### src/rtl/lzrw1_pkg.sv
// Shared types and constants for the LZRW1 item bridge.
// Items carry one control bit that selects literal or copy payloads.
package lzrw1_pkg;

    typedef enum logic [1:0] {
        StAccept   = 2'd0,
        StDrain    = 2'd1,
        StWaitIdle = 2'd2,
        StDone     = 2'd3
    } bridge_state_t;

    localparam logic CTRL_LITERAL = 1'b0;
    localparam logic CTRL_COPY    = 1'b1;

endpackage

### src/rtl/lzrw1_sync_fifo.sv
// Single-clock FIFO with registered storage, occupancy count and full/empty flags.
// Pointers carry one extra MSB so that full and empty are distinguishable.
module lzrw1_sync_fifo #(
    parameter int unsigned DEPTH = 16,
    parameter int unsigned WIDTH = 17
) (
    input  logic                     clock,
    input  logic                     reset,
    input  logic                     push,
    input  logic [WIDTH-1:0]         wdata,
    input  logic                     pop,
    output logic [WIDTH-1:0]         rdata,
    output logic [$clog2(DEPTH):0]   level,
    output logic                     full,
    output logic                     empty
);

    localparam int unsigned AW = $clog2(DEPTH);

    logic [WIDTH-1:0] mem_q [DEPTH];
    logic [AW:0]      wr_ptr_q;
    logic [AW:0]      rd_ptr_q;
    logic [AW:0]      level_q;
    logic             push_ok;
    logic             pop_ok;

    assign full    = (wr_ptr_q[AW] != rd_ptr_q[AW]) &&
                     (wr_ptr_q[AW-1:0] == rd_ptr_q[AW-1:0]);
    assign empty   = (wr_ptr_q == rd_ptr_q);
    assign push_ok = push && !full;
    assign pop_ok  = pop && !empty;
    assign rdata   = mem_q[rd_ptr_q[AW-1:0]];
    assign level   = level_q;

    always_ff @(posedge clock or posedge reset) begin
        if (reset) begin
            wr_ptr_q <= '0;
            rd_ptr_q <= '0;
            level_q  <= '0;
        end else begin
            if (push_ok) begin
                wr_ptr_q <= wr_ptr_q + 1'b1;
            end
            if (pop_ok) begin
                rd_ptr_q <= rd_ptr_q + 1'b1;
            end
            if (push_ok && !pop_ok) begin
                level_q <= level_q + 1'b1;
            end else if (pop_ok && !push_ok) begin
                level_q <= level_q - 1'b1;
            end
        end
    end

    // Storage needs no reset: contents are only visible through valid pointers.
    always_ff @(posedge clock) begin
        if (push_ok) begin
            mem_q[wr_ptr_q[AW-1:0]] <= wdata;
        end
    end

endmodule

### src/rtl/lzrw1_item_bridge.sv
// Buffers compressor items and issues them one at a time to the decompressor,
// honouring its busy backpressure and tracking end-of-stream completion.
module lzrw1_item_bridge
    import lzrw1_pkg::*;
#(
    parameter int unsigned DEPTH  = 16,
    parameter int unsigned DATA_W = 16,
    parameter int unsigned CNT_W  = 16
) (
    input  logic                    clock,
    input  logic                    reset,
    input  logic                    in_valid,
    output logic                    in_ready,
    input  logic [DATA_W-1:0]       in_data,
    input  logic                    in_ctrl,
    input  logic                    in_last,
    input  logic                    restart,
    output logic [DATA_W-1:0]       dec_data,
    output logic                    dec_ctrl,
    output logic                    dec_valid,
    input  logic                    dec_busy,
    output logic [$clog2(DEPTH):0]  level,
    output logic [CNT_W-1:0]        items_in,
    output logic [CNT_W-1:0]        items_out,
    output logic                    done,
    output logic                    err_push
);

    bridge_state_t     state_q;
    logic [DATA_W-1:0] dec_data_q;
    logic              dec_ctrl_q;
    logic              dec_valid_q;
    logic [CNT_W-1:0]  items_in_q;
    logic [CNT_W-1:0]  items_out_q;
    logic              done_q;
    logic              err_push_q;

    logic              fifo_full;
    logic              fifo_empty;
    logic [DATA_W:0]   fifo_rdata;
    logic              push;
    logic              pop;

    assign in_ready = (state_q == StAccept) && !fifo_full;
    assign push     = in_valid && in_ready;
    // dec_valid_q guard keeps issues two cycles apart while busy rises.
    assign pop      = ((state_q == StAccept) || (state_q == StDrain)) &&
                      !fifo_empty && !dec_busy && !dec_valid_q;

    lzrw1_sync_fifo #(
        .DEPTH (DEPTH),
        .WIDTH (DATA_W + 1)
    ) u_fifo (
        .clock (clock),
        .reset (reset),
        .push  (push),
        .wdata ({in_ctrl, in_data}),
        .pop   (pop),
        .rdata (fifo_rdata),
        .level (level),
        .full  (fifo_full),
        .empty (fifo_empty)
    );

    always_ff @(posedge clock or posedge reset) begin
        if (reset) begin
            state_q     <= StAccept;
            dec_data_q  <= '0;
            dec_ctrl_q  <= 1'b0;
            dec_valid_q <= 1'b0;
            items_in_q  <= '0;
            items_out_q <= '0;
            done_q      <= 1'b0;
            err_push_q  <= 1'b0;
        end else begin
            dec_valid_q <= pop;
            if (pop) begin
                {dec_ctrl_q, dec_data_q} <= fifo_rdata;
                items_out_q              <= items_out_q + 1'b1;
            end
            if (push) begin
                items_in_q <= items_in_q + 1'b1;
            end
            if (in_valid && (state_q != StAccept)) begin
                err_push_q <= 1'b1;
            end

            case (state_q)
                StAccept: begin
                    if (push && in_last) begin
                        state_q <= StDrain;
                    end
                end
                StDrain: begin
                    if (fifo_empty && !pop) begin
                        state_q <= StWaitIdle;
                    end
                end
                StWaitIdle: begin
                    if (!dec_valid_q && !dec_busy) begin
                        state_q <= StDone;
                        done_q  <= 1'b1;
                    end
                end
                StDone: begin
                    // Clears here override the sticky set above.
                    if (restart) begin
                        state_q     <= StAccept;
                        done_q      <= 1'b0;
                        items_in_q  <= '0;
                        items_out_q <= '0;
                        err_push_q  <= 1'b0;
                    end
                end
                default: begin
                    state_q <= StAccept;
                end
            endcase
        end
    end

    assign dec_data  = dec_data_q;
    assign dec_ctrl  = dec_ctrl_q;
    assign dec_valid = dec_valid_q;
    assign items_in  = items_in_q;
    assign items_out = items_out_q;
    assign done      = done_q;
    assign err_push  = err_push_q;

endmodule

### config.mk
export PLATFORM = ihp-sg13g2
export DESIGN_NAME = lzrw1_item_bridge
export DESIGN_NICKNAME = d
export VERILOG_FILES = /design/src/rtl/lzrw1_pkg.sv /design/src/rtl/lzrw1_sync_fifo.sv /design/src/rtl/lzrw1_item_bridge.sv
export SDC_FILE = /design/constraint.sdc
export NUM_CORES = 1
export LEC_CHECK = 0
export BUFFER_PORTS_ARGS = -buffer_cell sg13g2_buf_2
export CAP_MARGIN = 20
export CORE_ASPECT_RATIO = 0.5
export CORE_MARGIN = 20
export CORE_UTILIZATION = 45
export CTS_CLUSTER_SIZE = 5
export DETAILED_ROUTE_END_ITERATION = 8
export PLACE_DENSITY = 0.73
export SYNTH_ARGS = -nofsm -noshare
export SYNTH_HDL_FRONTEND = slang
export SYNTH_SLANG_ARGS = --single-unit
### constraint.sdc
create_clock -name clock -period 1.8 [get_ports clock]
set_input_delay 0.27 -clock clock [delete_from_list [all_inputs] [get_ports clock]]
set_output_delay 0.27 -clock clock [all_outputs]
set_load 0.05 [all_outputs]
==> metrics.csv, run 1 <==
metric;value;unit
DR vias/cell;6.267;
Distinct cells, synth;38;
Final Power;31.68;mW
CTS tree;built;
final net count;1677;
Reg clk slew, reported paths;0.02;ns
Post-Syn Instances;1180;
combinational share of power;0.215;
internal power;24.89;mW
YS warnings;1;
Pwr per Cell Area;858.7;nW/um2
period utilization;0.9593;
critical path arrival;1.92;ns
required time of the critical path;2.00;ns
final-layout fill cell count;3077;
share of cells above drive strength 1;0.1423;
most common cell after layout, fill and taps aside;dfrbpq_1;
worst reg2reg path depth;6;
post-synth top area share;0.5543;
Sequential Area;16710;um2
Syn Std Cell Area;30140;um2
violated checks;max-fanout violations;
max incr delay on CP;0.47;ns
via count;10430;
Tapcells;0;
clock sinks;341;
ant diodes;0;
Die Y;223.0;um
pin count of the biggest net entering global routing;17;
Ports;81;
first-pass iteration count of the detailed router;5;
most frequent cells in the layout;dfrbpq_1, mux2_1, tiehi;
switching share of total power;0.2143;
Post-synth top flop;dfrbpq_1;
Max FO, Critical Path;8;
max-cap viol count;0;
DR iter-0 viols;379;
Crit. End Element;flip-flop;
Avg Cell Area, Syn;25.54;um2
hold_buf cts;0;
Leak;2074;nW
Max stage delay cell, worst path;nand4_1;
sequential-to-total area share from yosys stat;0.5543;
Initial Util;0.4638;
CP Launch Type;flip-flop;
run status;complete, but fails checks;
HPWL after detailed placement;39390;um
Setup TNS;0;ns
overall routed net length;55150;um
setup repair after global routing missed its margin;false;
FP Rows;47;
dpl cells;1565;
area of the multi-input gates;11520;um2
max-fanout violation count;1;
initial antenna violation count;0;
Total GRT Usage;0.07950;
GRT overflow;0;
routability cong.;0.4725;
hold wc startpoint;in_data[10];
Slew @ Worst Pin;0.5266;ns
CTS Buf Count;86;
H-tree lvl count;4;
normalized max-slew margin;0.7900;
fmax;579.1;MHz
Final Non-Filler Cells;1665;
Reg2Reg Launch Point;u_fifo.wr_ptr_q[0];
Clock power frac;0.340;
post-synthesis register bit count;341;
Peak VDD IR;9.187;mV
Flop pwr share;0.445;
Slew Limit Fails;0;
Hold Path Class;primary input to flip-flop;
kind of critical path;flip-flop to flip-flop;
clk buf depth;3;
final worst slack;0.07319;ns
vias in the first global route;11340;
clock insertion delay at the later pin of the skew report;0.32;ns
CP cell instances;xnor2_1 > and4_1 > a21oi_2 > nand4_1 > buf_2 > mux2_1;
Port Buf Inserts;80;
Critical Path Source;u_fifo.wr_ptr_q[0];
CTS root buffer;buf_16;
Synth-to-Final Area Change;22.43;%
WHS Path Cells;2;
Yosys top cell by area;dfrbpq_1;
Area contributors post-synth;dfrbpq_1, mux2_1, mux4_1, buf_8, buf_1;
final core utilization;0.5678;
Final Hold Violating Endpoints;0;
first-pass GRT wire length;84240;um
crit path time final;1.727;ns
routed wire length per instance;33.12;um
Worst Clk Skew;0.01520;ns
Placement Setup Slack;0.03062;ns
Detail Route Antenna Nets;0;
DRC violations left;0;
die footprint;90530;um2
Die W;406.0;um
CORE AREA;64980;um2
endpoints failing setup;0;
switching power;6.791;mW
## per-stage QoR
| stage | hold WS [ns] | cell area [um2] |
|---|---|---|
| final | 0.1559 | 36900 |
| after global routing | 0.05302 | 36900 |
| after CTS | 0.1075 | 36890 |
| after detailed placement | 0.2845 | 32460 |
| after global placement | 0.2754 | 32460 |
| after floorplan | 0.2816 | 32100 |
## per-layer routing
layer	global-route usage	vias to the layer above	wire length [um]
Metal3	0.1311	169	24780
Metal4	0.0004305	6	981
Metal5	0	-	7
Metal2	0.1936	4948	29380
Metal1	-	5311	-
## state kept, by name (all words and copies together), names as in the netlist
name	cells
u_fifo.wr_ptr_q	5
done	1
dec_valid	1
err_push	1
u_fifo.level	5
u_fifo.rd_ptr_q	5
dec_data	16
u_fifo.mem_q	272
items_out	16
state_q	2
dec_ctrl	1
items_in	16
## layout make-up
type	count	area share
timing repair buffer	247	0.05970
clock buffer	98	0.1199
multi-input combinational	694	0.3122
clock inverter	1	0.0001475
sequential	341	0.4528
inverter	12	0.001819
tie	272	0.05350
## power by group through the flow
stage / registers [mW] / logic (mW) / clock network (mW)
final: 14.1 / 6.81 / 10.8
after global routing: 14.3 / 7.28 / 11.1
after CTS: 14.1 / 6.82 / 10.8
after detailed placement: 14.2 / 6.76 / 0
after global placement: 14.1 / 6.64 / 0
after floorplan: 14.2 / 5.34 / 0
## synthesized netlist by cell type, types with 9 or more instances
cell,n
inv_1,11
or3_1,20
mux2_1,314
and2_1,13
xnor2_1,23
a21oi_1,43
nand3_1,11
nand4_1,21
buf_8,28
o21ai_1,40
dfrbpq_1,341
mux4_1,68
and4_1,11
buf_16,9
nand2_1,32
nor2_1,24
nor2b_1,18
buf_2,14
buf_1,73
## cells by family (layout without fill, tap and decap cells)
logic type | Yosys count | after routing | synth area share
muxes | 382 | 382 | 0.2750
DFF | 341 | 341 | 0.5543
buffers and inverters | 144 | 358 | 0.06334
AOI/OAI and AO/OA | 88 | 88 | 0.02733
xor gates and xnor gates | 28 | 28 | 0.01349
other | 1 | 272 | 0.0002408
and+or+nand+nor | 196 | 196 | 0.06629
## worst max-delay path: cells and delay by family, from the launching register on
family | cells | cell delay (ns)
simple gates | 2 | 0.60
mux | 1 | 0.18
xor+xnor | 1 | 0.13
flops | 1 | 0.22
buf+inv | 1 | 0.32
compound gates | 1 | 0.16
## final timing paths
path | endpoint | slack [ns]
max | u_fifo.mem_q[3][11] | 0.07
min | u_fifo.mem_q[0][10] | 0.16
max reg2reg | u_fifo.mem_q[3][11] | 0.07
min reg2reg | err_push | 0.30
max in group asynchronous | u_fifo.level[2] | 0.89
min in group asynchronous | u_fifo.rd_ptr_q[1] | 0.44
## timing repair
action | 4_1_cts | 5_1_grt
setup buffers | 1 | 0
gates resized for setup | 0 | 3
endpoints found under the setup margin | 1 | 49
pin swaps | 1 | 2
Note: power is estimated with default switching activity, not from simulation.
==> run 2, diff against run 1 <==
--- a/config.mk
+++ b/config.mk
@@ -9,10 +9,10 @@
 export CAP_MARGIN = 20
 export CORE_ASPECT_RATIO = 0.5
 export CORE_MARGIN = 20
-export CORE_UTILIZATION = 45
+export CORE_UTILIZATION = 55
 export CTS_CLUSTER_SIZE = 5
 export DETAILED_ROUTE_END_ITERATION = 8
-export PLACE_DENSITY = 0.73
+export PLACE_DENSITY = 0.86
 export SYNTH_ARGS = -nofsm -noshare
 export SYNTH_HDL_FRONTEND = slang
 export SYNTH_SLANG_ARGS = --single-unit
==> metrics.csv, run 2 (synthesis results as in run 1) <==
metric;value;unit;change
run status;complete, but fails checks;;
violated checks;max-fanout violations, negative setup slack;;
share of cells above drive strength 1;0.1427;;+0.0003435
ant diodes;0;;unchanged
period utilization;1.014;;+0.05454
max reg flops;272;;unchanged
via count;11760;;+13%
Slew Limit Fails;0;;unchanged
final worst slack;-0.02499;ns;-0.09818 ns
DR vias/cell;7.049;;+12%
hold slack;0.1642;ns;+0.008337 ns
crit path time final;1.825;ns;+0.09818 ns
Die W;371.0;um;-8.6%
Pwr per Cell Area;876.1;nW/um2;+2.0%
overall routed net length;67060;um;+22%
DRT Metal2 WL;35700;um;+22%
clock insertion delay at the later pin of the skew report;0.32;ns;about the same
clock sinks;341;;unchanged
WL Metal4;4591;um;+370%
Flop pwr share;0.441;;-0.004
DR WL Metal3;26630;um;+7.5%
H-tree lvl count;4;;unchanged
pin count of the biggest net entering global routing;17;;unchanged
vias in the first global route;11750;;+3.6%
routed wire length per instance;40.20;um;+21%
DRC violations left;0;;unchanged
combinational share of power;0.221;;+0.006
Crit. End Element;flip-flop;;
Hold Path Class;primary input to flip-flop;;
internal power;24.91;mW;about the same
DR iter-0 viols;891;;+140%
Synth-to-Final Area Change;22.46;%;about the same
CORE AREA;53760;um2;-17%
endpoints failing setup;3;;+3
CP cell instances;xnor2_1 > nand4_1 > o21ai_1 > buf_2 > or3_1 > buf_1 > mux2_1;;
Setup TNS;-0.03153;ns;-0.03153 ns
Detail Route Antenna Nets;0;;unchanged
CP Launch Type;flip-flop;;
Clock power frac;0.338;;-0.002
most common cell after layout, fill and taps aside;dfrbpq_1;;
final-layout fill cell count;1957;;-36%
max incr delay on CP;0.29;ns;-0.18 ns
Initial Util;0.5606;;+0.09685
Reg clk slew, reported paths;0.02;ns;about the same
kind of critical path;flip-flop to flip-flop;;
normalized max-slew margin;0.8227;;+0.03274
first-pass GRT wire length;93300;um;+11%
clk buf depth;3;;unchanged
max-cap viol count;0;;unchanged
initial antenna violation count;0;;unchanged
Crit path max-delay family;simple AND/OR/NAND/NOR gates;;
max-fanout violation count;1;;unchanged
switching share of total power;0.2296;;+0.01529
Slew @ Worst Pin;0.4445;ns;-0.08209 ns
CTS Buf Count;86;;unchanged
Worst Clk Skew;0.01211;ns;-0.003092 ns
CTS tree;built;;
routability cong.;0.4719;;-0.13%
CTS root buffer;buf_16;;
final net count;1680;;+0.18%
Peak VDD IR;10.07;mV;+9.7%
switching power;7.425;mW;+9.3%
most frequent cells in the layout;dfrbpq_1, mux2_1, tiehi;;
Total GRT Usage;0.1047;;+0.02519
critical path arrival;2.00;ns;+0.08 ns
Leak;1421;nW;-31%
hold_buf cts;0;;unchanged
required time of the critical path;1.98;ns;-0.02 ns
HPWL after detailed placement;39420;um;about the same
GRT overflow;0;;unchanged
Critical path buffers and inverters;2;;+1
Ports;81;;unchanged
Max FO, Critical Path;5;;-3
fmax;547.9;MHz;-5.4%
FP Rows;43;;-8.5%
Tapcells;0;;unchanged
Die Y;205.5;um;-7.8%
die footprint;76260;um2;-16%
first-pass iteration count of the detailed router;6;;+1
Port Buf Inserts;80;;unchanged
Max stage delay cell, worst path;o21ai_1;;
Final Hold Violating Endpoints;0;;unchanged
run 2: worst paths after layout:
path / slack [ns] / cells past startpoint / from / endpoint
setup / recovery: -0.02 / 7 / u_fifo.wr_ptr_q[1] / u_fifo.mem_q[11][0]
hold / removal: 0.16 / 2 / in_data[7] / u_fifo.mem_q[1][7]
setup reg to reg: -0.02 / 7 / u_fifo.wr_ptr_q[1] / u_fifo.mem_q[11][0]
hold reg to reg: 0.30 / 2 / done / done
max in group asynchronous: 0.94 / 4 / reset / items_in[4]
min in group asynchronous: 0.45 / 3 / reset / items_out[4]
run 2: final cells by class:
class                           count  area (um2)  share of cell area
Timing Repair Buffer              250        2215             0.06003
Tie cell                          272        1974             0.05349
Inverter                           12       67.13            0.001819
Multi-Input combinational cell    694       11520              0.3120
Clock inverter                      1       5.443           0.0001475
Clock buffer                       98        4424              0.1199
Sequential cell                   341       16710              0.4526
run 2: routing by layer:
metal | track usage | share of wire | vias up
Metal5 | 0 | 0.0019 | -
Metal1 | - | - | 5331
Metal4 | 0.005021 | 0.068 | 10
Metal3 | 0.1546 | 0.40 | 610
Metal2 | 0.2731 | 0.53 | 5807
run 2: what timing repair did:
item                                    in CTS  in global routing
resized for setup                            1                 10
pin swaps                                    1                  3
endpoints found under the setup margin       5                 38
setup buffers                                1                  1
run 2: through the flow:
stage / instances / cell area (um2) / util / total power, mW / setup WS [ns]
after CTS: 1667 / 36880 / 0.6861 / 31.89 / 0.002981
final: 1668 / 36910 / 0.6866 / 32.34 / -0.02499
after detailed placement: 1567 / 32440 / 0.6035 / 20.82 / 0.07269
after global routing: 1668 / 36910 / 0.6866 / 33.11 / -0.08805
after floorplan: 1451 / 32100 / - / 19.54 / 0.1178
after global placement: 1567 / 32440 / 0.6035 / 20.54 / 0.1039
run 2: power groups by stage:
stage               clock, mW  sequential, mW  combinational (mW)
detailed placement          0            14.2                6.65
global route             11.2            14.4                7.54
floorplan                   0            14.2                5.34
global placement            0            14.1                6.48
CTS                      10.8            14.2                6.91
finish                   10.9            14.2                7.16
